$ cat config.mk
export PLATFORM = ihp-sg13g2
export DESIGN_NAME = pooling_sequencer
export DESIGN_NICKNAME = d
export VERILOG_FILES = /design/src/rtl/pool_pkg.sv /design/src/rtl/pool_index_counter.sv /design/src/rtl/pooling_sequencer.sv
export SDC_FILE = /design/constraint.sdc
export NUM_CORES = 1
export LEC_CHECK = 0
export ABC_AREA = 0
export BUFFER_PORTS_ARGS = -buffer_cell sg13g2_buf_2
export CAP_MARGIN = 20
export CORE_AREA = 20 20 127 130
export DETAILED_ROUTE_END_ITERATION = 10
export DIE_AREA = 0 0 147 150
export MAX_ROUTING_LAYER = Metal4
export PLACE_DENSITY_LB_ADDON = 0.1
export SLEW_MARGIN = 20
export SYNTH_ARGS = -nofsm -noshare
export SYNTH_HDL_FRONTEND = slang
export SYNTH_SLANG_ARGS = --single-unit
$ cat constraint.sdc
create_clock -name clk -period 2.6 [get_ports clk]
set_input_delay 0.13 -clock clk [delete_from_list [all_inputs] [get_ports clk]]
set_output_delay 0.13 -clock clk [all_outputs]
set_load 0.03 [all_outputs]
$ cat src/rtl/pool_pkg.sv
// Shared types and helpers for the pooling sequencer: FSM states, mode encodings
// and the configuration legality check applied when a job starts.
package pool_pkg;

  typedef enum logic [1:0] {
    IDLE  = 2'd0,
    RUN   = 2'd1,
    DRAIN = 2'd2
  } pool_state_e;

  localparam logic MODE_MAX = 1'b0;
  localparam logic MODE_AVG = 1'b1;

  // A zero kernel, stride, window count or channel count would never terminate the walk.
  function automatic logic cfg_legal(input logic [31:0] k, input logic [31:0] s,
                                     input logic [31:0] w, input logic [31:0] c);
    return (k != 32'd0) && (s != 32'd0) && (w != 32'd0) && (c != 32'd0);
  endfunction

endpackage

$ cat src/rtl/pool_index_counter.sv
// Nested kx/ky/window/channel counter for the pooling walk. Flags describe the
// current (pre-advance) position; the counters step only on an accepted beat.
module pool_index_counter #(
  parameter int KDIM_W = 3,
  parameter int WIN_W  = 4,
  parameter int CH_W   = 5
) (
  input  logic              clk,
  input  logic              rst,
  input  logic              i_beat,
  input  logic              i_clear,
  input  logic [KDIM_W-1:0] i_kdim,
  input  logic [KDIM_W-1:0] i_stride,
  input  logic [WIN_W-1:0]  i_win,
  input  logic [CH_W-1:0]   i_ch,
  output logic [KDIM_W-1:0] o_kx,
  output logic [KDIM_W-1:0] o_ky,
  output logic [WIN_W-1:0]  o_win_idx,
  output logic [CH_W-1:0]   o_ch_idx,
  output logic              o_first,
  output logic              o_last,
  output logic              o_final
);

  logic [KDIM_W-1:0] r_kx, r_ky;
  logic [WIN_W-1:0]  r_win_idx;
  logic [CH_W-1:0]   r_ch_idx;
  logic [KDIM_W-1:0] w_kmax;
  logic              w_kx_end, w_ky_end, w_win_end, w_period_end;
  logic [WIN_W:0]    w_win_sum;

  assign w_kmax       = i_kdim - 1'b1;
  assign w_kx_end     = (r_kx == w_kmax);
  assign w_ky_end     = (r_ky == w_kmax);
  assign w_win_end    = w_kx_end & w_ky_end;
  // One extra bit so win_idx + S cannot wrap before the compare against W.
  assign w_win_sum    = {1'b0, r_win_idx} + (WIN_W+1)'(i_stride);
  assign w_period_end = w_win_end & (w_win_sum >= {1'b0, i_win});

  assign o_kx      = r_kx;
  assign o_ky      = r_ky;
  assign o_win_idx = r_win_idx;
  assign o_ch_idx  = r_ch_idx;
  assign o_first   = (r_kx == '0) & (r_ky == '0);
  assign o_last    = w_win_end;
  assign o_final   = w_period_end & (r_ch_idx == i_ch - 1'b1);

  always_ff @(posedge clk or posedge rst) begin
    if (rst) begin
      r_kx      <= '0;
      r_ky      <= '0;
      r_win_idx <= '0;
      r_ch_idx  <= '0;
    end else if (i_clear) begin
      r_kx      <= '0;
      r_ky      <= '0;
      r_win_idx <= '0;
      r_ch_idx  <= '0;
    end else if (i_beat) begin
      if (w_kx_end) begin
        r_kx <= '0;
        r_ky <= w_ky_end ? '0 : r_ky + 1'b1;
      end else begin
        r_kx <= r_kx + 1'b1;
      end
      if (w_win_end) begin
        if (w_period_end) begin
          r_win_idx <= '0;
          r_ch_idx  <= r_ch_idx + 1'b1;
        end else begin
          r_win_idx <= w_win_sum[WIN_W-1:0];
        end
      end
    end
  end

endmodule

$ cat src/rtl/pooling_sequencer.sv
// Pooling window sequencer: latches a job configuration on start, walks the
// K x K windows per channel under valid/ready, and drives registered strobes.
module pooling_sequencer
  import pool_pkg::*;
#(
  parameter int COLS   = 4,
  parameter int KDIM_W = 3,
  parameter int WIN_W  = 4,
  parameter int CH_W   = 5
) (
  input  logic                clk,
  input  logic                rst,
  input  logic                cfg_en,
  input  logic [KDIM_W-1:0]   cfg_kdim,
  input  logic [KDIM_W-1:0]   cfg_stride,
  input  logic [WIN_W-1:0]    cfg_win,
  input  logic [CH_W-1:0]     cfg_ch,
  input  logic                cfg_mode,
  input  logic                start,
  input  logic                in_valid,
  output logic                in_ready,
  input  logic                out_ready,
  output logic [COLS-1:0]     pool_valid_o,
  output logic [COLS-1:0]     pool_first_o,
  output logic [COLS-1:0]     pool_last_o,
  output logic [KDIM_W-1:0]   kx_o,
  output logic [KDIM_W-1:0]   ky_o,
  output logic [WIN_W-1:0]    win_idx_o,
  output logic [CH_W-1:0]     ch_idx_o,
  output logic                mode_o,
  output logic [2*KDIM_W-1:0] div_o,
  output logic                busy,
  output logic                done,
  output logic                cfg_err
);

  pool_state_e       r_state, w_next;
  logic [KDIM_W-1:0] r_kdim, r_stride;
  logic [WIN_W-1:0]  r_win;
  logic [CH_W-1:0]   r_ch;
  logic              r_mode, r_cfg_err;
  logic [2*KDIM_W-1:0] r_div;
  logic              w_cfg_ok, w_accept, w_beat, w_clear;
  logic [KDIM_W-1:0] w_kx, w_ky;
  logic [WIN_W-1:0]  w_win_idx;
  logic [CH_W-1:0]   w_ch_idx;
  logic              w_first, w_last, w_final;

  assign w_cfg_ok = cfg_legal(32'(cfg_kdim), 32'(cfg_stride), 32'(cfg_win), 32'(cfg_ch));
  assign w_accept = (r_state == IDLE) & start & cfg_en & w_cfg_ok;
  assign in_ready = (r_state == RUN) & out_ready;
  // A handshake during the abort cycle is discarded so no strobe follows it.
  assign w_beat   = in_valid & in_ready & cfg_en;
  assign w_clear  = (r_state != RUN) | ~cfg_en;
  assign busy     = (r_state != IDLE);
  assign done     = (r_state == DRAIN) & cfg_en;
  assign cfg_err  = r_cfg_err;
  assign mode_o   = r_mode;
  assign div_o    = r_div;

  pool_index_counter #(
    .KDIM_W (KDIM_W),
    .WIN_W  (WIN_W),
    .CH_W   (CH_W)
  ) u_counter (
    .clk       (clk),
    .rst       (rst),
    .i_beat    (w_beat),
    .i_clear   (w_clear),
    .i_kdim    (r_kdim),
    .i_stride  (r_stride),
    .i_win     (r_win),
    .i_ch      (r_ch),
    .o_kx      (w_kx),
    .o_ky      (w_ky),
    .o_win_idx (w_win_idx),
    .o_ch_idx  (w_ch_idx),
    .o_first   (w_first),
    .o_last    (w_last),
    .o_final   (w_final)
  );

  always_comb begin
    w_next = r_state;
    if (!cfg_en) begin
      w_next = IDLE;
    end else begin
      case (r_state)
        IDLE:    if (w_accept) w_next = RUN;
        RUN:     if (w_beat && w_final) w_next = DRAIN;
        DRAIN:   w_next = IDLE;
        default: w_next = IDLE;
      endcase
    end
  end

  always_ff @(posedge clk or posedge rst) begin
    if (rst) begin
      r_state   <= IDLE;
      r_cfg_err <= 1'b0;
    end else begin
      r_state   <= w_next;
      r_cfg_err <= (r_state == IDLE) & start & cfg_en & ~w_cfg_ok;
    end
  end

  // Configuration is captured only when a job is accepted; later cfg_* edits are ignored.
  always_ff @(posedge clk or posedge rst) begin
    if (rst) begin
      r_kdim   <= '0;
      r_stride <= '0;
      r_win    <= '0;
      r_ch     <= '0;
      r_mode   <= MODE_MAX;
      r_div    <= '0;
    end else if (w_accept) begin
      r_kdim   <= cfg_kdim;
      r_stride <= cfg_stride;
      r_win    <= cfg_win;
      r_ch     <= cfg_ch;
      r_mode   <= cfg_mode;
      r_div    <= (2*KDIM_W)'(cfg_kdim) * (2*KDIM_W)'(cfg_kdim);
    end
  end

  always_ff @(posedge clk or posedge rst) begin
    if (rst) begin
      pool_valid_o <= '0;
      pool_first_o <= '0;
      pool_last_o  <= '0;
      kx_o         <= '0;
      ky_o         <= '0;
      win_idx_o    <= '0;
      ch_idx_o     <= '0;
    end else if (w_beat) begin
      pool_valid_o <= '1;
      pool_first_o <= {COLS{w_first}};
      pool_last_o  <= {COLS{w_last}};
      kx_o         <= w_kx;
      ky_o         <= w_ky;
      win_idx_o    <= w_win_idx;
      ch_idx_o     <= w_ch_idx;
    end else begin
      pool_valid_o <= '0;
      pool_first_o <= '0;
      pool_last_o  <= '0;
      kx_o         <= '0;
      ky_o         <= '0;
      win_idx_o    <= '0;
      ch_idx_o     <= '0;
    end
  end

endmodule

## Word-level counts from Yosys, hierarchy flattened

Cells that the tools add are included.

- Flip-flop bits (word level): 67
- Logic and storage cells: 96

- Add/sub/neg operators: 6
- Multiply operators: 1
- Magnitude comparators: 1
- Equal/unequal tests: 8
- Muxes and demuxes: 26
- Bitwise logic cells: 15
- Reduce and logical (&&, ||, !) cells: 20

Operators with widths:

| kind | number |
|---|---|
| $mux W4 | 8 |
| $mux W3 | 9 |
| $mux W5 | 5 |
| $and A1 B1 Y1 | 12 |
| $reduce_bool A2 Y1 | 5 |
| $add A3 B1 Y3 const B | 2 |
| $eq A3 B3 Y1 | 2 |
| $logic_not A3 Y1 | 2 |
| $mul A3 B3 Y6 | 1 |
| $mux W2 | 3 |
| $reduce_and A2 Y1 | 3 |
| $reduce_bool A3 Y1 | 2 |
| $add A4 B3 Y5 | 1 |
| $add A5 B1 Y5 const B | 1 |
| $eq A5 B5 Y1 | 1 |
| $ge A5 B4 Y1 | 1 |
| $reduce_bool A5 Y1 | 1 |
| $sub A5 B1 Y5 const B | 1 |
| $logic_and A1 B1 Y1 | 4 |
| $pmux W2 S2 | 1 |
| $reduce_bool A4 Y1 | 1 |
| $ne A3 B2 Y1 const B | 1 |
| $ne A3 B3 Y1 const B | 1 |
| $reduce_and A3 Y1 | 1 |
| other kinds (7) | 8 |

## Longest topological paths before layout

Gate-level depths: netlist of run 1.

- Depth after elaboration: 9
- Depth in mapped cells: 9
- Gate-level depth less buffers: 7

## Modules after synthesis

A second synthesis of run 1 with hierarchy kept.

- Cell total of the unflattened synthesis: 301
- Area total of the unflattened synthesis: 5297.9 sq um

By module, submodules not included:

| module | instances | cells an instance | area each (sq um) |
|---|---|---|---|
| pooling_sequencer | 1 | 122 | 2917.6 |
| pool_index_counter | 1 | 179 | 2380.4 |

## Least setup slack after synthesis of run 1

No wires, ideal clock.

- Path kind: register to register
- Start point: reg u_counter.r_win_idx[1], in the netlist u_counter.o_win_idx[1]
- End point: reg u_counter.r_ch_idx[3], in the netlist u_counter.o_ch_idx[3]
- Setup time: 127 ps
- Data arrival time: 1276 ps
- Data required time: 2473 ps
- Path slack: 1197 ps
- Cell stages (with the launch flop): 9
- Path through: dfrbpq_1 xnor2_1 o21ai_1 nand4_1 a221oi_1 a22oi_1 buf_4 or4_1 o21ai_1

- Cells in the longest elaborated chain, start to end: 5

Ends and longest elaborated chain:

| element | line | text |
|---|---|---|
| start: declaration | pool_index_counter.sv:26 | `logic [WIN_W-1:0] r_win_idx;` |
| start signal: assignment | pool_index_counter.sv:71 | `r_win_idx <= w_win_sum[WIN_W-1:0];` |
| $add A4 B3 Y5 | pool_index_counter.sv:37 | `assign w_win_sum = {1'b0, r_win_idx} + (WIN_W+1)'(i_stride);` |
| $ge A5 B4 Y1 | pool_index_counter.sv:38 | `assign w_period_end = w_win_end & (w_win_sum >= {1'b0, i_win});` |
| $and A1 B1 Y1 | pool_index_counter.sv:38 |  |
| $reduce_bool A2 Y1 (no source line) | n/a |  |
| $reduce_and A3 Y1 (no source line) | n/a |  |
| end signal: assignment | pool_index_counter.sv:69 | `r_ch_idx <= r_ch_idx + 1'b1;` |
| end: declaration | pool_index_counter.sv:27 | `logic [CH_W-1:0] r_ch_idx;` |

Every way passes these cells.
A chain may end at the register's enable or synchronous reset.

## Worst setup path after layout of run 1

Same ends and word-level chain as after synthesis.

==> impl_metrics.tcl, run 1 <==
set metrics [dict create \
    num_vias 2138 \
    rows 28 \
    slew_headroom_pct 87.97 \
    clkPwrFrac_pct 15.2 \
    dp_slack_ns 0.8942 \
    whs_endpoint "cfg_err" \
    drt_iter0_markers 69 \
    timing.final.ws_setup_ns 0.8966 \
    drc 0 \
    grt_max_degree 9 \
    clk-insertion-delay-late_ns 0.23 \
    htreeDepth 3 \
    io_pins 60 \
    synth_top_area_cell "dfrbpq_1" \
    routed_via_density 5.906 \
    postCtsSetupRepairBufs 0 \
    yosys.cell_types.count 30 \
    power_density_mw_per_mm2 334.2 \
    ctsHoldBuffers 0 \
    dieArea_mm2 0.02205 \
    hold_path_depth 3 \
    synth_area_mm2 0.005195 \
    worst_pin_slew_ns 0.3016 \
    n_antenna_cell 0 \
    min_from "start" \
    drt-metal2-wl_um 4194 \
    comb_power_share_pct 16.3 \
    drive_gt1_share_pct 19.34 \
    wl_um 8440 \
    final_core_utilization_pct 51.42 \
    cp.arrival_ns 1.81 \
    ys.flop_type "dfrbpq_1" \
    reg2reg_depth 8 \
    r2r-start "u_counter.o_win_idx[1]" \
    clock_path_buffers 2 \
    p_seq_share_pct 68.5 \
    period_needed_ns 1.703 \
    fill_cells 675 \
    finalSetupViolations 0 \
    coreArea_mm2 0.01128 \
    seq_area_frac_synth_pct 52.81 \
    tapCellCount 0 \
    path_clk_slew_ns 0.05 \
    grt_usage_pct 7.536 \
    path_class "flop to flop" \
    syn_area_per_cell_um2 17.49 \
    required_ns 2.71 \
    maxCapViolCount 0 \
    netSwitchingFraction_pct 20.19 \
    hp-class "input pin to flop" \
    yosys.area.top_type_share_pct 52.81 \
    detailed_place_hpwl_um 6725 \
    cts_buffers 9 \
    peakVddDrop_uv 6655 \
    die_w_um 147 \
    run_status "finished clean" \
    wl_per_cell_um 23.31 \
    dr_wl_metal3_um 4167 \
    max_freq_mhz 587.0 \
    syn_nets 319 \
    synthTopCellsByArea "dfrbpq_1, mux2_1, nor2_1" \
    initial_core_util_pct 46.06 \
    yosysMostFrequentCell "dfrbpq_1" \
    grt_pass1_wl_um 13350 \
    dr.pass1.iters 4 \
    fin_total_pwr_w 0.001938 \
    rsz0062_at_grt "false" \
    fin_nets 386 \
    critPathLaunchType "flop" \
    cts_resized 0 \
    synthToLayoutAreaGrowth_pct 11.63 \
    drv_slew 0 \
    power.internal_w 0.001546 \
    grt_pass1_vias 2234 \
    report.final.hold_viol_count 0 \
    regToRegSetupSlack_ns 0.90 \
    finClkSkew_ns 0.007704 \
    antenna_found_initial 0 \
    tns_ns 0 \
    cts_tree "built" \
    ys_warn_count 1 \
    synth-seq-cells 56 \
    overflow 0 \
    numPortBuffers 58 \
    period_share_pct 65.52 \
    synth_cells 297 \
    die_h_um 150 \
    regToRegEndpoint "u_counter.o_ch_idx[3]" \
    netSwitchingPower_w 0.0003913 \
    place_congestion 0.6427 \
    end_kind "flop" \
    cts_sinks 56 \
    drv_fanout 0 \
    critPathMaxFanout 7 \
    cts-root-buf "buf_4" \
    wl_metal4_um 79 \
    leakage_nw 363.4 \
    synth.top_cells.by_count "dfrbpq_1, nor2_1, mux2_1, o21ai_1, nand2_1" \
    final_antenna_net_count 0 \
]
-- worst max path at each step --
stage                                 startpoint                    end  slack, ns  depth (start not counted)
after floorplan           u_counter.o_win_idx[1]  u_counter.o_ch_idx[3]       1.20                          8
after global placement    u_counter.o_win_idx[1]  u_counter.o_ch_idx[3]       0.95                          8
after detailed placement  u_counter.o_win_idx[1]  u_counter.o_ch_idx[3]       0.89                          8
after CTS                 u_counter.o_win_idx[1]  u_counter.o_ch_idx[3]       0.88                          8
after global routing      u_counter.o_win_idx[1]  u_counter.o_ch_idx[3]       0.71                          8
final                     u_counter.o_win_idx[1]  u_counter.o_ch_idx[3]       0.90                          8
-- metrics by stage --
stage | instance area, um^2 | cells | hold slack [ns]
3_5_place_dp | 5668 | 353 | 0.2753
4_1_cts | 5799 | 362 | 0.04774
3_3_place_gp | 5668 | 353 | 0.2714
5_1_grt | 5799 | 362 | 0.04242
6_report | 5799 | 362 | 0.06237
2_1_floorplan | 5195 | 297 | 0.2196
-- registers in the layout, summed over array words and instances (netlist names) --
register	cells
ch_idx_o	5
r_ch	5
u_counter.o_ch_idx	5
div_o	4
r_win	4
u_counter.o_win_idx	4
win_idx_o	4
kx_o	3
ky_o	3
r_kdim	3
r_stride	3
u_counter.o_kx	3
u_counter.o_ky	3
r_state	2
cfg_err	1
mode_o	1
pool_first_o	1
pool_last_o	1
pool_valid_o	1
-- kinds of logic after synthesis --
group                     after synthesis  synth area share (%)
other                                   1                0.1397
DFF                                    56                 52.81
buffers and inverters                  32                 4.820
AOI/OAI and AO/OA                      39                 7.399
xor gates and xnor gates               13                 3.633
and+or+nand+nor                       135                 23.86
muxes                                  21                 7.335
-- layout by cell type, fill, tap and decap left out, types with 3 or more instances in the layout --
cell type,netlist,final
o21ai_1,20,20
nor3_1,15,15
xor2_1,3,3
nand3b_1,4,4
nor2_1,27,27
a21oi_1,7,7
nand2_1,19,19
and3_1,3,3
a21o_1,3,3
buf_4,3,9
a22oi_1,8,8
buf_2,0,58
nand3_1,14,14
inv_1,11,11
dfrbpq_1,56,56
nand4_1,4,4
nand2b_1,4,4
mux2_1,21,21
nor2b_1,14,14
or4_1,5,5
xnor2_1,10,10
nor4_1,4,4
and2_1,16,16
buf_1,17,19
-- power by group through the flow --
stage | sequential, W | clock [W] | combinational [W]
detailed placement | 0.00135 | 0 | 0.000317
finish | 0.00133 | 0.000294 | 0.000316
floorplan | 0.00135 | 0 | 0.000248
global route | 0.00134 | 0.000332 | 0.000350
CTS | 0.00133 | 0.000307 | 0.000317
global placement | 0.00134 | 0 | 0.000312
-- per-layer routing --
layer	global-route usage (%)	up-vias	part of all wire [%]
Metal5	-	-	0
Metal4	0	0	0.94
Metal3	9.447	18	49
Metal2	12.49	930	50
Metal1	-	1190	-
-- critical path: stages (launching register included) --
cell and delay [ns]:
dfrbpq_1 0.26, xnor2_1 0.15, o21ai_1 0.12, nand4_1 0.26, a221oi_1 0.20, a22oi_1 0.18
buf_1 0.16, or4_1 0.22, o21ai_1 0.04
-- layout make-up --
type | count | area, um^2 | area share (%)
Inverter | 11 | 59.88 | 1.033
Tie cell | 1 | 7.258 | 0.1252
Timing Repair Buffer | 77 | 664.1 | 11.45
Multi-Input combinational cell | 208 | 2194 | 37.83
Clock buffer | 9 | 130.6 | 2.253
Sequential cell | 56 | 2743 | 47.31
No activity file was read; power rests on OpenSTA's default activity.
==> run 2: changes to the inputs <==
clock period = 1.4 ns   (was 2.6 ns; I/O delays follow)
==> run 2 against run 1 <==
  * Clock power up 86%
  * Count of clock-buffer cells in the layout unchanged
  * Worst setup slack got worse by 0.95 ns
  * Routed wire length rose by 4.8%
  * Critical endpoint is now u_counter.o_ch_idx[1]
  * Critical path type unchanged
  * Combinational power increased by 120%
  * Critical path depth unchanged
  * Register-to-register slack got worse by 0.95 ns
  * The flow now finishes with violations (negative setup slack)
  * Maximum frequency grew 17%
  * Final cell count is 9.1% higher
==> impl_metrics.tcl, run 2 (same netlist as run 1, synthesis figures left out) <==
set metrics [dict create \
    cts_sinks 56 \
    drive_gt1_share_pct 23.54 \
    slew_headroom_pct 89.89 \
    multi_input_area_mm2 0.002210 \
    fin_cells 395 \
    tapCellCount 0 \
    timing.final.ws_setup_ns -0.05304 \
    path_class "flop to flop" \
    htreeDepth 3 \
    critPathMaxFanout 7 \
    path_clk_slew_ns 0.05 \
    ff_latch_area_mm2 0.002754 \
    dr.pass1.iters 4 \
    drc 0 \
    routed_via_density 5.668 \
    detailed_place_hpwl_um 7040 \
    max_freq_mhz 688.2 \
    fill_cells 644 \
    drv_fanout 0 \
    peakVddDrop_uv 7526 \
    fin_nets 419 \
    regToRegSetupSlack_ns -0.05 \
    critPathLaunchType "flop" \
    tns_ns -0.2091 \
    final_common_cell "buf_2" \
    maxCapViolCount 0 \
    dieArea_mm2 0.02205 \
    initial_core_util_pct 46.06 \
    die_w_um 147 \
    io_pins 60 \
    end_kind "flop" \
    grt_max_degree 9 \
    final_antenna_net_count 0 \
    grt_pass1_wl_um 13920 \
    drt_iter0_markers 93 \
    required_ns 1.51 \
    drv_slew 0 \
    power_density_mw_per_mm2 605.8 \
    cts-root-buf "buf_4" \
    hp-class "input pin to flop" \
    place_congestion 0.6483 \
    wl_per_cell_um 22.39 \
    cp.arrival_ns 1.56 \
    clk-insertion-delay-late_ns 0.24 \
    rows 28 \
    grt_pass1_vias 2335 \
    wl_um 8843 \
    coreArea_mm2 0.01128 \
    numPortBuffers 58 \
    violations "negative setup slack" \
    clock_path_buffers 2 \
    period_needed_ns 1.453 \
    run_status "complete, but fails checks" \
    antenna_found_initial 0 \
    finalSetupViolations 6 \
    layout_common_cells "buf_2, dfrbpq_1, buf_1" \
    period_share_pct 103.8 \
    report.final.hold_viol_count 0 \
    overflow 0 \
    cts_buffers 9 \
    n_antenna_cell 0 \
    finClkSkew_ns 0.007979 \
    leakage_nw 350.6 \
    synthToLayoutAreaGrowth_pct 17.88 \
    num_vias 2239 \
    worst_pin_slew_ns 0.2535 \
    die_h_um 150 \
    dp.cells 374 \
    grt_usage_pct 7.845 \
    rsz0062_at_grt "true" \
    cts_tree "built" \
]
-- run 2: area by class of cell --
type | instances | share of cell area [%]
multi-input cells | 208 | 36.09
inverters | 11 | 0.9778
flip-flops and latches | 56 | 44.98
clock buffers | 9 | 2.133
repair buffers | 110 | 15.70
tie cells | 1 | 0.1185
-- run 2: final timing paths --
| kind | startpoint | to | depth (start not counted) |
|---|---|---|---|
| setup / recovery | r_stride[1] | u_counter.o_ch_idx[1] | 8 |
| hold / removal | cfg_kdim[0] | div_o[3] | 3 |
| setup reg to reg | r_stride[1] | u_counter.o_ch_idx[1] | 8 |
| hold reg to reg | div_o[3] | div_o[3] | 2 |
| max in group asynchronous | rst | pool_last_o[2] | 4 |
| min in group asynchronous | rst | div_o[3] | 2 |
-- run 2: worst max-delay path: stages (launching register included) --
cell	delay, ns
dfrbpq_2	0.21
xnor2_1	0.15
nand3b_1	0.11
nand4_1	0.16
a221oi_1	0.19
a22oi_1	0.16
buf_2	0.14
or4_1	0.19
o21ai_1	0.04
-- run 2: timing repair --
| action | 4_1_cts | 5_1_grt |
|---|---|---|
| gates resized for setup | 3 | 13 |
| setup buffers | 7 | 3 |
| hold buffers | 1 | 1 |
| endpoints found under the hold margin | 1 | 1 |
| pin swaps | 7 | 19 |
| endpoints found under the setup margin | 6 | 11 |
-- run 2: per-stage QoR --
| step | area [um^2] | hold WS, ns | power (W) | worst slack, ns | utilization (%) |
|---|---|---|---|---|---|
| after global placement | 5846 | 0.2342 | 0.003116 | 0.003056 | 51.83 |
| after global routing | 6124 | 0.009410 | 0.003874 | -0.1706 | 54.30 |
| after floorplan | 5195 | 0.1596 | 0.002959 | 0.01960 | - |
| after detailed placement | 5846 | 0.2406 | 0.003130 | -0.04358 | 51.83 |
| final | 6124 | 0.02463 | 0.003710 | -0.05304 | 54.30 |
| after CTS | 6049 | 0.01182 | 0.003701 | -0.004525 | 53.64 |
-- run 2: report_power, final --
group          switching [W]  total [W]  internal, W
clock               0.000310   0.000547     0.000237
combinational       0.000349   0.000697     0.000347
sequential          0.000101    0.00247      0.00237
-- run 2: per-layer routing --
metal	wire length, um	up-vias	GRT usage, %
Metal1	-	1253	-
Metal2	4337	964	12.94
Metal3	4375	22	9.877
Metal4	129	0	0
Metal5	0	-	-
==> run 3: changes to the inputs <==
CORE_AREA = 20 20 123 126   (was 20 20 127 130)
DIE_AREA = 0 0 143 146   (was 0 0 147 150)
==> run 3 against run 2 <==
  * The flow still finishes with violations (negative setup slack)
  * Maximum frequency increased by 0.24%
  * Worst setup slack improved by 0.0035 ns
  * Global-route usage increased by 0.11 points
  * Critical path depth increased by 3
  * Via count increased by 2.6%
  * Hold slack improved by 0.0013 ns
  * Critical path type unchanged
  * Largest cell class unchanged
==> impl_metrics.tcl, run 3 (same netlist as run 1, synthesis figures left out) <==
set metrics [dict create \
    antenna_found_initial 0 \
    wl_per_cell_um 22.23 \
    final_core_utilization_pct 59.16 \
    period_share_pct 103.5 \
    drv_fanout 0 \
    leakage_nw 298.0 \
    violations "negative setup slack" \
    grt_pass1_vias 2280 \
    placed_cell_area_mm2 0.005864 \
    end_kind "flop" \
    cp_cell_sequence "a22oi_1, buf_1, buf_1, nor3_1, a21oi_2, a21oi_1, a22oi_1, buf_4, buf_1, nor2_1, o21ai_1" \
    final_antenna_net_count 0 \
    rsz0062_at_grt "true" \
    final_common_cell "buf_2" \
    hold_ws_ns 0.02591 \
    finalSetupViolations 8 \
    worst_pin_slew_ns 0.2489 \
    report.final.hold_viol_count 0 \
    drv_slew 0 \
    path_clk_slew_ns 0.05 \
    clk-insertion-delay-late_ns 0.24 \
    tapCellCount 0 \
    dr.pass1.iters 4 \
    grt_usage_pct 7.954 \
    max_freq_mhz 689.9 \
    rows 27 \
    dp.cells 378 \
    layout_common_cells "buf_2, buf_1, dfrbpq_1" \
    grt_max_degree 9 \
    busiest_layer "Metal2" \
    critPathMaxStageDelay_ns 0.21 \
    detailed_place_hpwl_um 6944 \
    grt_pass1_wl_um 13520 \
    htreeDepth 3 \
    crit_buf_inv 4 \
    power_density_mw_per_mm2 601.7 \
    finClkSkew_ns 0.009489 \
    dieArea_mm2 0.02088 \
    hp-class "input pin to flop" \
    wl_um 8979 \
    fin_nets 428 \
    peakVddDrop_uv 9278 \
    dp_slack_ns -0.05207 \
    required_ns 1.50 \
    synthToLayoutAreaGrowth_pct 19.39 \
    path_class "flop to flop" \
    period_needed_ns 1.450 \
    critPathLaunchType "flop" \
    drc 0 \
    clock_path_buffers 2 \
    cts-root-buf "buf_4" \
    cts_buffers 9 \
    num_vias 2297 \
    fin_cells 404 \
    place_congestion 0.6420 \
    final_cell_area_mm2 0.006202 \
    grt_use_metal3_pct 10.41 \
    drt_iter0_markers 108 \
    crit_path_frequent_cell "buf_1" \
    metal4_usage_pct 0 \
    cts_tree "built" \
    io_pins 60 \
    run_status "complete, but fails checks" \
    n_antenna_cell 0 \
    coreArea_mm2 0.01048 \
    cp.arrival_ns 1.55 \
    die_w_um 143 \
    grt.metal2_usage_pct 12.81 \
    critPathTopFamily "compound AO/OA/AOI/OAI gates" \
    numPortBuffers 58 \
    critPathMaxFanout 8 \
    die_h_um 146 \
    overflow 0 \
    cts_sinks 56 \
    crit_slowest_cell "dfrbpq_2" \
    initial_core_util_pct 49.55 \
    drive_gt1_share_pct 22.77 \
    timing.final.ws_setup_ns -0.04958 \
    routed_via_density 5.686 \
    maxCapViolCount 0 \
    slew_headroom_pct 90.07 \
]
run 3: cell count changes in the layout (fill, tap and decap cells not counted):
| cell | before | now |
|---|---|---|
| buf_2 | 68 | 64 |
| buf_4 | 12 | 10 |
| nor3_2 | 0 | 2 |
| nor3_1 | 15 | 13 |
| dfrbpq_2 | 6 | 8 |
| dfrbpq_1 | 50 | 48 |
| buf_8 | 0 | 1 |
| buf_1 | 37 | 51 |
run 3: metrics by stage:
stage                 TNS (ns)  power, W
floorplan                    0  0.002959
global placement    -0.0009229  0.003120
detailed placement     -0.2359  0.003131
CTS                          0  0.003684
global route            -1.274  0.003879
finish                 -0.2893  0.003731
run 3: final cells by class:
class,instances,area (um^2)
tie cells,1,7.258
flip-flops and latches,56,2758
inverters,11,59.88
multi-input cells,208,2224
repair buffers,119,1022
clock buffers,9,130.6
fillers,578,4282
run 3: timing repair:
item | in CTS | in global routing
setup endpoints to repair | 8 | 13
pin swaps | 3 | 20
hold buffers | 1 | 1
setup buffers | 3 | 12
hold endpoints to repair | 1 | 1
resized for setup | 6 | 12
gates cloned | 0 | 0
run 3: worst paths after layout:
kind	startpoint	slack (ns)	depth (start not counted)	endpoint
max in group asynchronous	rst	0.87	4	ky_o[2]
worst min register to register	div_o[3]	0.28	2	div_o[3]
worst min-delay path	cfg_ch[2]	0.03	2	r_ch[2]
worst max-delay path	u_counter.o_win_idx[1]	-0.05	11	u_counter.o_ch_idx[4]
min in group asynchronous	rst	0.10	2	mode_o
worst max register to register	u_counter.o_win_idx[1]	-0.05	11	u_counter.o_ch_idx[4]
run 3: where the power goes:
part,internal (W),switching [W]
Clock,0.000237,0.000313
Combinational,0.000360,0.000356
Sequential,0.00237,0.0000990
run 3: layer usage:
layer   routed length, um  part of all wire, %  vias up
Metal5                  0                    0        -
Metal4                163                  1.8        0
Metal2               4447                   50      987
Metal3               4367                   49       38
Metal1                  -                    -     1272
